$ cat config.mk
export PLATFORM = ihp-sg13g2
export DESIGN_NAME = tmds_decoder
export DESIGN_NICKNAME = d
export VERILOG_FILES = /design/src/rtl/tmds_decoder.sv
export SDC_FILE = /design/constraint.sdc
export NUM_CORES = 1
export LEC_CHECK = 0
export BUFFER_PORTS_ARGS = -buffer_cell sg13g2_buf_1
export CAP_MARGIN = 40
export CORE_MARGIN = 20
export CORE_UTILIZATION = 45
export CTS_CLUSTER_DIAMETER = 60
export DETAILED_ROUTE_END_ITERATION = 12
export PLACE_DENSITY = 0.73
export SYNTH_ARGS = -nofsm -noshare
export SYNTH_HDL_FRONTEND = slang
export SYNTH_SLANG_ARGS = --single-unit
$ cat constraint.sdc
create_clock -name pix_clk -period 1.6 [get_ports pix_clk]
set_clock_uncertainty 0.05 [all_clocks]
set_input_delay 0.16 -clock pix_clk [delete_from_list [all_inputs] [get_ports pix_clk]]
set_output_delay 0.16 -clock pix_clk [all_outputs]
set_load 0.05 [all_outputs]
$ cat src/rtl/tmds_decoder.sv
// TMDS receive channel decoder: 10b symbol -> 8b data or 2b control token,
// with a bitslip-driven word-alignment search and lock tracker.
module tmds_decoder #(
  parameter int LOCK_CTRL_COUNT = 16,
  parameter int SEARCH_TIMEOUT  = 4096,
  parameter int SLIP_SETTLE     = 4,
  parameter int LOSS_TIMEOUT    = 4096
) (
  input  logic       pix_clk,
  input  logic       rst_n,
  input  logic [9:0] sym_in,
  input  logic       sym_valid,
  output logic [7:0] data_out,
  output logic [1:0] ctrl_out,
  output logic       de_out,
  output logic       out_valid,
  output logic       locked,
  output logic       bitslip,
  output logic [3:0] slip_count
);

  typedef enum logic [1:0] {
    SEARCH = 2'd0,
    SLIP   = 2'd1,
    LOCKED = 2'd2
  } state_t;

  state_t      state;
  logic [7:0]  ctrl_run;
  logic [15:0] timer;
  logic [3:0]  settle;

  logic        is_ctrl;
  logic [1:0]  token;
  logic [7:0]  d;
  logic [7:0]  x;
  logic [7:0]  dec;
  logic [7:0]  run_next;
  logic        run_complete;
  logic        search_expired;
  logic        loss_expired;

  // Symbol classification and data decode.
  always_comb begin
    is_ctrl = 1'b1;
    token   = 2'b00;
    case (sym_in)
      10'b1101010100: token = 2'b00;
      10'b0010101011: token = 2'b01;
      10'b0101010100: token = 2'b10;
      10'b1010101011: token = 2'b11;
      default: begin
        is_ctrl = 1'b0;
        token   = 2'b00;
      end
    endcase
    d = sym_in[9] ? ~sym_in[7:0] : sym_in[7:0];
    x = d ^ {d[6:0], 1'b0};
    if (sym_in[8]) begin
      dec = {x[7:1], d[0]};
    end else begin
      dec = {~x[7:1], d[0]};
    end
  end

  // Run completion fires only on the token that reaches the threshold, never on saturation.
  always_comb begin
    if (!is_ctrl) begin
      run_next = 8'd0;
    end else if (ctrl_run == 8'(LOCK_CTRL_COUNT)) begin
      run_next = ctrl_run;
    end else begin
      run_next = ctrl_run + 8'd1;
    end
    run_complete   = sym_valid && is_ctrl && (state != SLIP) &&
                     (ctrl_run == 8'(LOCK_CTRL_COUNT - 1));
    search_expired = (timer == 16'(SEARCH_TIMEOUT - 1));
    loss_expired   = (timer == 16'(LOSS_TIMEOUT - 1));
  end

  // Registered decode outputs.
  always_ff @(posedge pix_clk or negedge rst_n) begin
    if (!rst_n) begin
      data_out  <= 8'd0;
      ctrl_out  <= 2'd0;
      de_out    <= 1'b0;
      out_valid <= 1'b0;
    end else begin
      out_valid <= sym_valid && (state == LOCKED);
      if (sym_valid) begin
        if (is_ctrl) begin
          de_out   <= 1'b0;
          ctrl_out <= token;
        end else begin
          de_out   <= 1'b1;
          data_out <= dec;
        end
      end
    end
  end

  // Alignment state machine with registered lock/bitslip outputs.
  always_ff @(posedge pix_clk or negedge rst_n) begin
    if (!rst_n) begin
      state      <= SEARCH;
      ctrl_run   <= 8'd0;
      timer      <= 16'd0;
      settle     <= 4'd0;
      locked     <= 1'b0;
      bitslip    <= 1'b0;
      slip_count <= 4'd0;
    end else begin
      case (state)
        SEARCH: begin
          bitslip <= 1'b0;
          locked  <= 1'b0;
          if (sym_valid) begin
            ctrl_run <= run_next;
            if (run_complete) begin
              state  <= LOCKED;
              locked <= 1'b1;
              timer  <= 16'd0;
            end else if (search_expired) begin
              state      <= SLIP;
              bitslip    <= 1'b1;
              slip_count <= slip_count + 4'd1;
              timer      <= 16'd0;
              settle     <= 4'd0;
              ctrl_run   <= 8'd0;
            end else begin
              timer <= timer + 16'd1;
            end
          end
        end
        SLIP: begin
          // Settle count starts after the bitslip cycle, so SLIP spans 1 + SLIP_SETTLE cycles.
          bitslip  <= 1'b0;
          locked   <= 1'b0;
          ctrl_run <= 8'd0;
          if (settle == 4'(SLIP_SETTLE)) begin
            state  <= SEARCH;
            timer  <= 16'd0;
            settle <= 4'd0;
          end else begin
            settle <= settle + 4'd1;
          end
        end
        LOCKED: begin
          bitslip <= 1'b0;
          if (sym_valid) begin
            ctrl_run <= run_next;
            if (run_complete) begin
              timer <= 16'd0;
            end else if (loss_expired) begin
              state    <= SEARCH;
              locked   <= 1'b0;
              timer    <= 16'd0;
              ctrl_run <= 8'd0;
            end else begin
              timer <= timer + 16'd1;
            end
          end
        end
        default: begin
          state    <= SEARCH;
          bitslip  <= 1'b0;
          locked   <= 1'b0;
          ctrl_run <= 8'd0;
          timer    <= 16'd0;
          settle   <= 4'd0;
        end
      endcase
    end
  end

endmodule
$ cat ihp-sg13g2_excerpts/config.mk
# Excerpt of ihp-sg13g2/config.mk
# The design's config.mk overrides what is set with ?=.
export DONT_USE_CELLS += \
sg13g2_lgcp_1 \
sg13g2_sighold \
sg13g2_slgcp_1 \
sg13g2_dfrbp_2
export IO_PLACER_V ?= Metal2
export IO_PLACER_H ?= Metal3
export MIN_ROUTING_LAYER    ?= Metal2
export MAX_ROUTING_LAYER    ?= Metal5
$ cat ihp-sg13g2_excerpts/tech.lef
# Excerpt of ihp-sg13g2/lef/sg13g2_tech.lef
LAYER Metal2
  TYPE ROUTING ;
  DIRECTION VERTICAL ;
  PITCH 0.48 ;
  WIDTH 0.20 ;
END Metal2
LAYER Metal3
  TYPE ROUTING ;
  DIRECTION HORIZONTAL ;
  PITCH 0.42 ;
  WIDTH 0.20 ;
END Metal3
LAYER Metal4
  TYPE ROUTING ;
  DIRECTION VERTICAL ;
  PITCH 0.48 ;
  WIDTH 0.20 ;
END Metal4
LAYER Metal5
  TYPE ROUTING ;
  DIRECTION HORIZONTAL ;
  PITCH 0.42 ;
  WIDTH 0.20 ;
END Metal5
# Excerpt of ihp-sg13g2/lef/sg13g2_stdcell.lef
SITE CoreSite
  CLASS CORE ;
  SIZE 0.48 BY 3.78 ;
END CoreSite
$ cat ihp-sg13g2_excerpts/setRC.tcl
# Excerpt of ihp-sg13g2/setRC.tcl
# kohm/um and pF/um, for estimates until the routed wires are extracted.
set_layer_rc -layer Metal2 -resistance 2.53519E-03 -capacitance 1.69121E-04
set_layer_rc -layer Metal3 -resistance 1.54329E-03 -capacitance 1.82832E-04
set_layer_rc -layer Metal4 -resistance 6.31424E-04 -capacitance 1.66454E-04
set_layer_rc -layer Metal5 -resistance 6.84051E-04 -capacitance 8.57431E-05
set_wire_rc -signal -resistance 2.07259E-03 -capacitance 1.73072E-04
set_wire_rc -clock -resistance 2.48603E-03 -capacitance 1.44812E-04
$ cat ihp-sg13g2_excerpts/cells.lib
/* An excerpt, not the whole library; the values are those that the flow read. Cells: for some kinds
   of gate, the type with the most total area after synthesis of the first run. Some cells of the
   worst setup path after synthesis of the first run are included. Some of that path's arcs have
   their delay table, with only the index points near the path's slews and loads. Of an arc's
   conditions, only those that set its delay on the path are kept. Everything else is left out. */
/* ihp-sg13g2/lib/sg13g2_stdcell_typ_1p20V_25C.lib */
library (sg13g2_stdcell_typ_1p20V_25C) {
  delay_model : table_lookup;
  capacitive_load_unit (1,pf);
  leakage_power_unit : "1pW";
  time_unit : "1ns";
  voltage_unit : "1V";
  input_threshold_pct_fall : 50;
  input_threshold_pct_rise : 50;
  nom_temperature : 25;
  nom_voltage : 1.2;
  output_threshold_pct_fall : 50;
  output_threshold_pct_rise : 50;
  slew_lower_threshold_pct_fall : 20;
  slew_lower_threshold_pct_rise : 20;
  slew_upper_threshold_pct_fall : 80;
  slew_upper_threshold_pct_rise : 80;
  operating_conditions (sg13g2_stdcell_typ_1p20V_25C) {
    process : 1;
    temperature : 25;
    voltage : 1.2;
  }
  lu_table_template (TIMING_DELAY_7x7ds1) {
    variable_1 : input_net_transition;
    variable_2 : total_output_net_capacitance;
  }
  cell (sg13g2_and4_2) {
    area : 16.3296;
    pin (X) {
      direction : "output";
      function : "(A*B*C*D)";
      timing () {
        related_pin : "B";
        timing_sense : positive_unate;
        timing_type : combinational;
        cell_rise (TIMING_DELAY_7x7ds1) {
          index_1 ("0.0186, 0.0966, 0.174");
          index_2 ("0.001, 0.0468");
          values ( \
            "0.155848, 0.25536", \
            "0.186775, 0.286222", \
            "0.213057, 0.31363" \
          );
        }
      }
    }
    pin (A) {
      direction : "input";
      capacitance : 0.00237367;
    }
    pin (B) {
      direction : "input";
      capacitance : 0.00249258;
    }
    pin (C) {
      direction : "input";
      capacitance : 0.00249039;
    }
    pin (D) {
      direction : "input";
      capacitance : 0.0024971;
    }
  }
  cell (sg13g2_dfrbpq_1) {
    area : 48.9888;
    cell_leakage_power : 510.516;
    pin (Q) {
      direction : "output";
      function : "IQ";
      timing () {
        related_pin : "CLK";
        timing_sense : non_unate;
        timing_type : rising_edge;
        cell_rise (TIMING_DELAY_7x7ds1) {
          index_1 ("0.0186, 0.0966, 0.174");
          index_2 ("0.001, 0.0234, 0.039");
          values ( \
            "0.156312, 0.221556, 0.264872", \
            "0.193883, 0.259702, 0.303134", \
            "0.219552, 0.28525, 0.328671" \
          );
        }
      }
    }
    pin (CLK) {
      direction : "input";
      capacitance : 0.00276968;
    }
    pin (D) {
      direction : "input";
      capacitance : 0.00141962;
    }
    pin (RESET_B) {
      direction : "input";
      capacitance : 0.00508666;
    }
    ff (IQ,IQN) {
      clear : "RESET_B'";
      clocked_on : "CLK";
      next_state : "D";
    }
  }
  cell (sg13g2_nand2_1) {
    area : 7.2576;
    cell_leakage_power : 81.2456;
    pin (Y) {
      direction : "output";
      function : "!(A*B)";
    }
    pin (A) {
      direction : "input";
      capacitance : 0.00288593;
    }
    pin (B) {
      direction : "input";
      capacitance : 0.00297812;
    }
  }
  cell (sg13g2_nand4_1) {
    area : 10.8864;
    pin (Y) {
      direction : "output";
      function : "!(A*B*C*D)";
      timing () {
        related_pin : "B";
        timing_sense : negative_unate;
        timing_type : combinational;
        cell_fall (TIMING_DELAY_7x7ds1) {
          index_1 ("0.0186, 0.0966, 0.174");
          index_2 ("0.001, 0.0234");
          values ( \
            "0.0712232, 0.249198", \
            "0.0971045, 0.281225", \
            "0.115536, 0.311595" \
          );
        }
      }
    }
    pin (A) {
      direction : "input";
      capacitance : 0.00287103;
    }
    pin (B) {
      direction : "input";
      capacitance : 0.00301034;
    }
    pin (C) {
      direction : "input";
      capacitance : 0.00302907;
    }
    pin (D) {
      direction : "input";
      capacitance : 0.00299934;
    }
  }
  cell (sg13g2_nor4_2) {
    area : 21.7728;
    pin (Y) {
      direction : "output";
      function : "!(A+B+C+D)";
      timing () {
        related_pin : "C";
        timing_sense : negative_unate;
        timing_type : combinational;
        cell_rise (TIMING_DELAY_7x7ds1) {
          index_1 ("0.0966, 0.174");
          index_2 ("0.001, 0.0468, 0.078");
          values ( \
            "0.115165, 0.392629, 0.577629", \
            "0.13108, 0.416917, 0.602156" \
          );
        }
      }
    }
    pin (A) {
      direction : "input";
      capacitance : 0.00575888;
    }
    pin (B) {
      direction : "input";
      capacitance : 0.00571716;
    }
    pin (C) {
      direction : "input";
      capacitance : 0.00567206;
    }
    pin (D) {
      direction : "input";
      capacitance : 0.00553397;
    }
  }
  cell (sg13g2_o21ai_1) {
    area : 9.072;
    pin (Y) {
      direction : "output";
      function : "!((A1+A2)*B1)";
      timing () {
        related_pin : "B1";
        timing_sense : negative_unate;
        timing_type : combinational;
        when : "(!A1 * A2)";
        cell_fall (TIMING_DELAY_7x7ds1) {
          index_1 ("0.0186, 0.0966, 0.174");
          index_2 ("0.001, 0.0234, 0.039");
          values ( \
            "0.0305325, 0.125421, 0.189685", \
            "0.0513187, 0.164905, 0.230136", \
            "0.0623565, 0.198658, 0.268314" \
          );
        }
      }
    }
    pin (A1) {
      direction : "input";
      capacitance : 0.00337155;
    }
    pin (A2) {
      direction : "input";
      capacitance : 0.0033406;
    }
    pin (B1) {
      direction : "input";
      capacitance : 0.00320963;
    }
  }
  cell (sg13g2_xor2_1) {
    area : 14.5152;
    cell_leakage_power : 184.817;
    pin (X) {
      direction : "output";
      function : "(A^B)";
      timing () {
        related_pin : "B";
        timing_sense : positive_unate;
        timing_type : combinational;
        when : "!A";
        cell_rise (TIMING_DELAY_7x7ds1) {
          index_1 ("0.0966, 0.174");
          index_2 ("0.001, 0.0234");
          values ( \
            "0.106176, 0.236836", \
            "0.127468, 0.258204" \
          );
        }
      }
    }
    pin (A) {
      direction : "input";
      capacitance : 0.00574527;
    }
    pin (B) {
      direction : "input";
      capacitance : 0.00513561;
    }
  }
}
# Cells and area after synthesis of the first run, for the excerpt's cell types
# synth_cell_usage
cell	n	area_um2
dfrbpq_1	48	2351.5
xor2_1	23	333.8
nand2_1	28	203.2
o21ai_1	20	181.4
nand4_1	3	32.7
nor4_2	1	21.8
and4_2	1	16.3
types not in the excerpt (24)	137	1355.3
total	261	4496.0

# Slew, load and delay along the worst setup path after synthesis of the first run
# Ideal clock, no wire load.
# synth_launch
path_kind	register -> register
launch_clock_arrival_ns	0.0000
# synth_path_arcs
cell	arc	edge_in_out	input_slew_ns	fanout	output_load_pF	arc_delay_ns
dfrbpq_1	CLK -> Q	rise -> rise	0.0000	4	0.0146	0.1868
and4_2	B -> X	rise -> rise	0.0692	5	0.0146	0.2054
nand4_1	B -> Y	rise -> fall	0.0648	4	0.0123	0.1779
nor3_1	B -> Y	fall -> rise	0.1722	1	0.0033	0.1339
o21ai_1	B1 -> Y	rise -> fall	0.0979	5	0.0194	0.1453
nor4_2	C -> Y	fall -> rise	0.1355	1	0.0052	0.1491
xor2_1	B -> X	rise -> rise	0.1164	1	0.0014	0.1140
# synth_path_end
arrival_time_ns	1.1124
required_ns	1.4211
slack_ns	0.3086

==> metrics.csv, run 1 <==
metric;value;unit
outcome;finished, final reports clean;
slew_headroom;87.4;%
holdWs;0.122;ns
drt_pre_antenna_iters;4;
synth-seq-cells;48;
worst_ep_required_time;1.66;ns
nWellTaps;0;
postCtsSetupBuffers;0;
crit_start;timer[1];
critPathArrivalTime;1.54;ns
drv_fanout;0;
wl_per_cell;22.5;um
design.core.area;9390;um2
clk_pin_slew;0.05;ns
critPathKind;reg -> reg;
syn-mean-instance-area;17.2;um2
start_util;47.9;%
drv_slew;0;
io_pins;31;
cts.sinks;48;
timing.rr.start;timer[1];
synth_ff_type;dfrbpq_1;
port_buffers;30;
leakagePower;0.298;uW
ir_drop;0.00687;V
antenna-diode-count;0;
rrSetupSlack;0.12;ns
cts_max_path_buffers;2;
dp_slack;0.147;ns
viasPerCell;6.11;
die_width;140;um
maxCapViolations;0;
total_power;2500;uW
metal3_length;2910;um
rows;25;
cts_tree;done;
track_usage;5.20;%
setup_slack;0.123;ns
cts-buffers-inserted;9;
worst_pin_slew;0.315;ns
htree_num_levels;3;
timing.setup.tns;0;ns
antenna_found_initial;0;
grt_pass1_vias;1989;
synth_area_leader_cell;dfrbpq_1;
dr_wl_metal4;62;um
setup_viol;0;
routabilityCongestion;0.465;
drcViolationCount;0;
hpwlAfterDp;5450;um
root_buffer;buf_4;
rsz0062_at_grt;false;
finalHoldViolations;0;
layout_commonest_cell;dfrbpq_1;
synth-warning-count;1;
timing.fmax;677;MHz
grt_pass1_wl;11700;um
hold_buffers;0;
worstSetupEndpoint;slip_count[3];
start_kind;register;
yosys-top-cells-area;dfrbpq_1 (52%), xor2_1 (7.4%), nand2_1 (4.5%), o21ai_1 (4.0%), xnor2_1 (3.9%);
nFillCells;537;
worst-r2r-cell-count;6;
detail-route-antenna-nets;0;
drive_gt1_share;5.41;%
synth_top_area_share;52.3;%
die_y;140;um
period_needed;1.48;ns
grt_remaining_overflow;0;
final_cell_area;4930;um2
powerDensity;507;nW/um2
clock_latency;0.24;ns
mostFrequentLayoutCells;dfrbpq_1 (48), buf_1 (47), nand2_1 (28);
critPathMaxFanout;5;
synth_fp_nets;274;
yosysUniqueCellTypes;31;
nNetsFinal;329;
reg2reg_to;slip_count[3];
syn_to_final_growth;9.64;%
synth.cell_area;4500;um2
highest_layer;Metal4;
synth_cells;261;
multi_input_area;2030;um2
wl_metal2;4090;um
period_share;92.3;%
cp-end-kind;register;
regArea;2350;um2
yosysSeqAreaShare;52.3;%
cts_resized;0;
drt_wl_total;7060;um
drt_iter0_drc;84;
vias;1920;
fp.dieArea;19600;um2
worst_hold_path_type;in -> reg;
grt_max_degree;9;
dpl_cell_area;4800;um2
[routing by layer]
metal / vias up / global-route usage (%)
Metal5: - / 0
Metal4: 0 / 0
Metal3: 19 / 7.57
Metal2: 863 / 14.1
Metal1: 1038 / -
[per-stage QoR]
| step | instances | util (%) |
|---|---|---|
| after floorplan | 261 | - |
| after global placement | 305 | 51.1 |
| after detailed placement | 305 | 51.1 |
| after CTS | 314 | 52.5 |
| after global routing | 314 | 52.5 |
| final | 314 | 52.5 |
[layout make-up]
class / count / area share (%)
repair buffers: 49 / 7.29
inverters: 11 / 1.21
multi-input cells: 197 / 41.1
clock buffers: 9 / 2.65
flip-flops and latches: 48 / 47.7
[critical path, stage by stage, from the launching register on]
cell and delay, ns:
dfrbpq_1 0.23, and4_2 0.23, nand4_1 0.22, nor3_1 0.16, o21ai_1 0.18, nor4_2 0.16, xor2_1 0.12
[how the worst min path moves through the flow]
stage             startpoint             to  slack (ns)  cells after the start
2_1_floorplan          rst_n        bitslip        0.21                      0
3_3_place_gp   slip_count[3]  slip_count[3]        0.22                      1
3_5_place_dp   slip_count[3]  slip_count[3]        0.22                      1
4_1_cts            sym_valid       timer[0]        0.11                      3
5_1_grt            sym_in[7]    data_out[7]        0.13                      3
6_report           sym_valid       timer[0]        0.12                      3
[kinds of logic (layout without fill, tap and decap cells)]
group	count (synthesis)	count (layout)	share of synthesized area (%)
compound gates	37	37	8.19
flops	48	48	52.3
buf+inv	16	69	2.58
xor+xnor	35	35	11.3
simple gates	124	124	25.2
mux	1	1	0.404
[flip-flops by register name, summed over array words and instances (netlist names), 2 cells and up]
register	flops
state	2
ctrl_out	2
settle	4
timer	16
ctrl_run	8
data_out	8
slip_count	4
[cell usage after synthesis (5+ instances only)]
library cell  count
o21ai_1          20
nand2b_1         10
xor2_1           23
nor3_1           12
inv_1            11
nor2b_1           5
a21oi_1           8
nand3_1          13
and4_1            6
nand2_1          28
dfrbpq_1         48
a21o_1            5
nor2_1           23
xnor2_1          12
[where the power goes]
part	internal [uW]	switching (uW)
Sequential	1750	53.9
Combinational	84.9	149
Clock	207	256
Total	2040	459
(Power assumes the default switching activity.)
==> inputs of run 2 (changes only) <==
clock period = 1.8 ns   (was 1.6 ns; I/O delays follow)
==> metrics.csv, run 2 (same netlist as run 1, synthesis figures left out) <==
metric;value;unit;change
ir_drop;0.00668;V;-2.7%
drv_fanout;0;;unchanged
setup_viol;0;;unchanged
period_share;83.4;%;-8.9 points
final_cell_area;4890;um2;-0.74%
reg.largest.list;timer: 16 flops, ctrl_run: 8 flops, data_out: 8 flops;;
track_usage;5.17;%;-0.031 points
slew_headroom;86.8;%;-0.67 points
cts.sinks;48;;unchanged
setup_slack;0.299;ns;+0.176 ns
mostFrequentLayoutCells;dfrbpq_1 (48), buf_1 (42), nand2_1 (28);;
routabilityCongestion;0.465;;about the same
drt_iter0_drc;84;;unchanged
postCtsSetupBuffers;0;;unchanged
htree_num_levels;3;;unchanged
wl_per_cell;22.3;um;-1.0%
clock_latency;0.23;ns;about the same
nNetsFinal;324;;-1.5%
port_buffers;30;;unchanged
io_pins;31;;unchanged
viasPerCell;5.94;;-2.8%
finalHoldViolations;0;;unchanged
drv_slew;0;;unchanged
grt_pass1_vias;1961;;-1.4%
regArea;2350;um2;unchanged
die_width;140;um;unchanged
grt_max_degree;9;;unchanged
antenna-diode-count;0;;unchanged
largest_reg_flops;16;;unchanged
nWellTaps;0;;unchanged
nFillCells;547;;+1.9%
period_needed;1.50;ns;+0.0241 ns
cts_max_path_buffers;2;;unchanged
layout_commonest_cell;dfrbpq_1;;
syn_to_final_growth;8.84;%;
drcViolationCount;0;;unchanged
holdWs;0.170;ns;+0.0478 ns
fp.dieArea;19600;um2;unchanged
cts_tree;done;;
cts-buffers-inserted;9;;unchanged
dpl_cell_area;4760;um2;-0.76%
clk_pin_slew;0.05;ns;about the same
critPathKind;reg -> reg;;
grt_remaining_overflow;0;;unchanged
outcome;finished, final reports clean;;
rrSetupSlack;0.30;ns;+0.18 ns
critPathMaxFanout;5;;unchanged
wl_metal2;3890;um;-5.1%
rows;25;;unchanged
design.core.area;9390;um2;unchanged
hpwlAfterDp;5430;um;-0.30%
regMostFlops;timer;;
drt_wl_total;6880;um;-2.6%
maxCapViolations;0;;unchanged
drt_pre_antenna_iters;4;;unchanged
start_util;47.9;%;unchanged
worst_ep_required_time;1.86;ns;+0.20 ns
timing.setup.tns;0;ns;unchanged
powerDensity;451;nW/um2;-11%
critPathArrivalTime;1.56;ns;+0.02 ns
timing.fmax;666;MHz;-1.6%
hold_buffers;0;;unchanged
dp_slack;0.290;ns;+0.143 ns
grt_pass1_wl;11400;um;-1.9%
worst_pin_slew;0.332;ns;+0.0168 ns
antenna_found_initial;0;;unchanged
vias;1837;;-4.3%
dr_wl_metal4;49;um;-21%
cp-end-kind;register;;
rsz0062_at_grt;false;;
drive_gt1_share;5.50;%;+0.088 points
worst_hold_path_type;in -> reg;;
multi_input_area;2030;um2;unchanged
root_buffer;buf_4;;
highest_layer;Metal4;;
metal3_length;2940;um;+1.2%
cts_resized;0;;unchanged
leakagePower;0.299;uW;+0.34%
detail-route-antenna-nets;0;;unchanged
die_y;140;um;unchanged
start_kind;register;;
==> run 2: power breakdown <==
part           switching, uW  internal (uW)
sequential              46.2           1550
combinational            133           74.7
clock                    214            184
==> run 2: worst max-delay path, stage by stage, from the launching register on <==
cell and delay [ns]:
dfrbpq_1 0.23, and4_2 0.21, nand4_1 0.25, nor3_1 0.28, nand3_1 0.17, xor2_1 0.13, nor2_1 0.06
==> run 2: area by class of cell <==
class,count,area share (%)
Clock buffer,9,2.67
Timing Repair Buffer,44,6.60
Multi-Input combinational cell,197,41.5
Sequential cell,48,48.1
Inverter,11,1.22
==> run 2: worst paths after layout <==
path,start,to,cells past startpoint
min in group asynchronous,rst_n,timer[0],1
worst min register to register,slip_count[3],slip_count[3],1
worst max register to register,timer[0],timer[14],6
max in group asynchronous,rst_n,slip_count[2],3
worst min-delay path,sym_in[7],data_out[7],3
worst max-delay path,timer[0],timer[14],6
==> run 2: per-stage QoR <==
step           power [uW]  std cells  util, %
2_1_floorplan        1760        261        -
3_3_place_gp         1820        300     50.7
3_5_place_dp         1830        300     50.7
4_1_cts              2220        309     52.1
5_1_grt              2290        309     52.1
6_report             2210        309     52.1
==> run 2: layer usage <==
metal / GRT usage (%) / vias up
Metal1: - / 1024
Metal2: 13.2 / 803
Metal3: 8.14 / 10
Metal4: 0 / 0
Metal5: 0 / -
==> inputs of run 3 (changes only) <==
PLACE_DENSITY = 0.75   (was 0.73)
clock period = 1.3 ns   (was 1.8 ns; I/O delays follow)
==> metrics.csv, run 3 (same netlist as run 1, synthesis figures left out) <==
metric;value;unit;change
grt_max_degree;9;;unchanged
routabilityCongestion;0.466;;+0.32%
period_share;98.5;%;+15 points
clk_pin_slew;0.05;ns;about the same
drcViolationCount;0;;unchanged
antenna-diode-count;0;;unchanged
period_needed;1.28;ns;-0.221 ns
rows;25;;unchanged
drive_gt1_share;10.4;%;+4.9 points
grt_remaining_overflow;0;;unchanged
powerDensity;574;nW/um2;+27%
metal3_length;3070;um;+4.3%
critPathArrivalTime;1.35;ns;-0.21 ns
cp-end-kind;register;;
leakagePower;0.274;uW;-8.2%
hold_buffers;0;;unchanged
drv_slew;0;;unchanged
setup_viol;0;;unchanged
slowest_stage;nor4_2;;
antenna_found_initial;0;;unchanged
layout_commonest_cell;buf_1;;
cts_tree;done;;
drt_iter0_drc;68;;-19%
clock_latency;0.23;ns;about the same
start_util;47.9;%;unchanged
timing.setup.tns;0;ns;unchanged
cts_max_path_buffers;2;;unchanged
mostFrequentLayoutCells;buf_1 (88), dfrbpq_1 (48), nand2_1 (28);;
hpwlAfterDp;6110;um;+12%
timing.fmax;781;MHz;+17%
finalHoldViolations;0;;unchanged
worst_pin_slew;0.238;ns;-0.0938 ns
slowest_delay;0.20;ns;-0.08 ns
reg.largest.list;timer: 16 flops, ctrl_run: 8 flops, data_out: 8 flops;;
worst_ep_required_time;1.37;ns;-0.49 ns
highest_layer;Metal5;;
port_buffers;30;;unchanged
largest_reg_flops;16;;unchanged
grt_pass1_vias;2099;;+7.0%
fp.dieArea;19600;um2;unchanged
cts-buffers-inserted;9;;unchanged
design.core.area;9390;um2;unchanged
drv_fanout;0;;unchanged
nFillCells;508;;-7.1%
dr_wl_metal4;172;um;+250%
start_kind;register;;
multi_input_area;2080;um2;+2.5%
critPathMaxFanout;5;;unchanged
htree_num_levels;3;;unchanged
worst_hold_path_type;in -> async;;
rsz0062_at_grt;true;;
maxCapViolations;0;;unchanged
drt_wl_total;7830;um;+14%
viasPerCell;5.70;;-4.1%
die_y;140;um;unchanged
io_pins;31;;unchanged
grt_pass1_wl;12200;um;+6.8%
critPathKind;reg -> reg;;
nWellTaps;0;;unchanged
holdWs;0.118;ns;-0.0520 ns
path_cells;nand4_1 -> nor4_2 -> inv_1 -> o21ai_1 -> buf_4 -> and2_2 -> a21o_1;;
nNetsFinal;382;;+18%
cts.sinks;48;;unchanged
ir_drop;0.00496;V;-26%
die_width;140;um;unchanged
outcome;finished, final reports clean;;
syn_to_final_growth;20.7;%;
vias;2093;;+14%
root_buffer;buf_4;;
wl_metal2;4580;um;+18%
slew_headroom;90.5;%;+3.7 points
wl_per_cell;21.3;um;-4.2%
detail-route-antenna-nets;0;;unchanged
drt_pre_antenna_iters;4;;unchanged
regMostFlops;timer;;
regArea;2350;um2;unchanged
track_usage;5.56;%;+0.39 points
## run 3: changes by cell type in the layout (fill, tap and decap cells not counted), sizes merged
cell | previous run | this run
buf | 53 | 111
## run 3: cell type report
class,instances,share of cell area (%)
sequential,48,43.3
multi-input combinational,197,38.3
timing repair buffer,102,14.8
clock buffer,9,2.41
inverter,11,1.10
## run 3: routing by layer
layer,global-route usage (%),vias to the layer above
Metal1,-,1146
Metal2,14.9,913
Metal3,8.16,32
Metal4,0,2
Metal5,0,-
## run 3: metrics by stage
step                      instances  util [%]  instance area, um2  setup WS [ns]  total power (uW)
after floorplan                 261         -                4500        0.00864              2430
after global placement          352      55.3                5190         0.0143              2580
after detailed placement        352      55.3                5190        -0.0136              2590
after CTS                       361      56.8                5330        -0.0281              3140
after global routing            367      57.8                5430        -0.0235              3210
final                           367      57.8                5430         0.0199              3120
## run 3: final timing paths
| path | cells after the start | startpoint | slack (ns) | endpoint |
|---|---|---|---|---|
| min in group pix_clk | 3 | sym_in[9] | 0.12 | ctrl_out[1] |
| setup reg to reg | 7 | ctrl_run[1] | 0.02 | settle[2] |
| max in group asynchronous | 3 | rst_n | 0.68 | timer[9] |
| hold / removal | 1 | rst_n | 0.12 | settle[2] |
| setup / recovery | 7 | ctrl_run[1] | 0.02 | settle[2] |
| hold reg to reg | 1 | slip_count[3] | 0.22 | slip_count[3] |
## run 3: repair_timing
| item | 4_1_cts | 5_1_grt |
|---|---|---|
| setup buffers | 0 | 6 |
| pin swaps | 0 | 7 |
| endpoints found under the setup margin | 11 | 24 |
| resized for setup | 1 | 9 |
| cloned | 0 | 0 |
## run 3: critical path: cells and delay by family (launching register included)
| family | cells | cell delay [ns] |
|---|---|---|
| AO/OA/AOI/OAI | 2 | 0.21 |
| buffers and inverters | 2 | 0.20 |
| flip-flops | 1 | 0.19 |
| AND/OR/NAND/NOR | 3 | 0.52 |
## run 3: power by group
| group | total [uW] | internal, uW | switching (uW) |
|---|---|---|---|
| logic | 378 | 145 | 233 |
| clock network | 552 | 254 | 297 |
| registers | 2190 | 2150 | 35.5 |
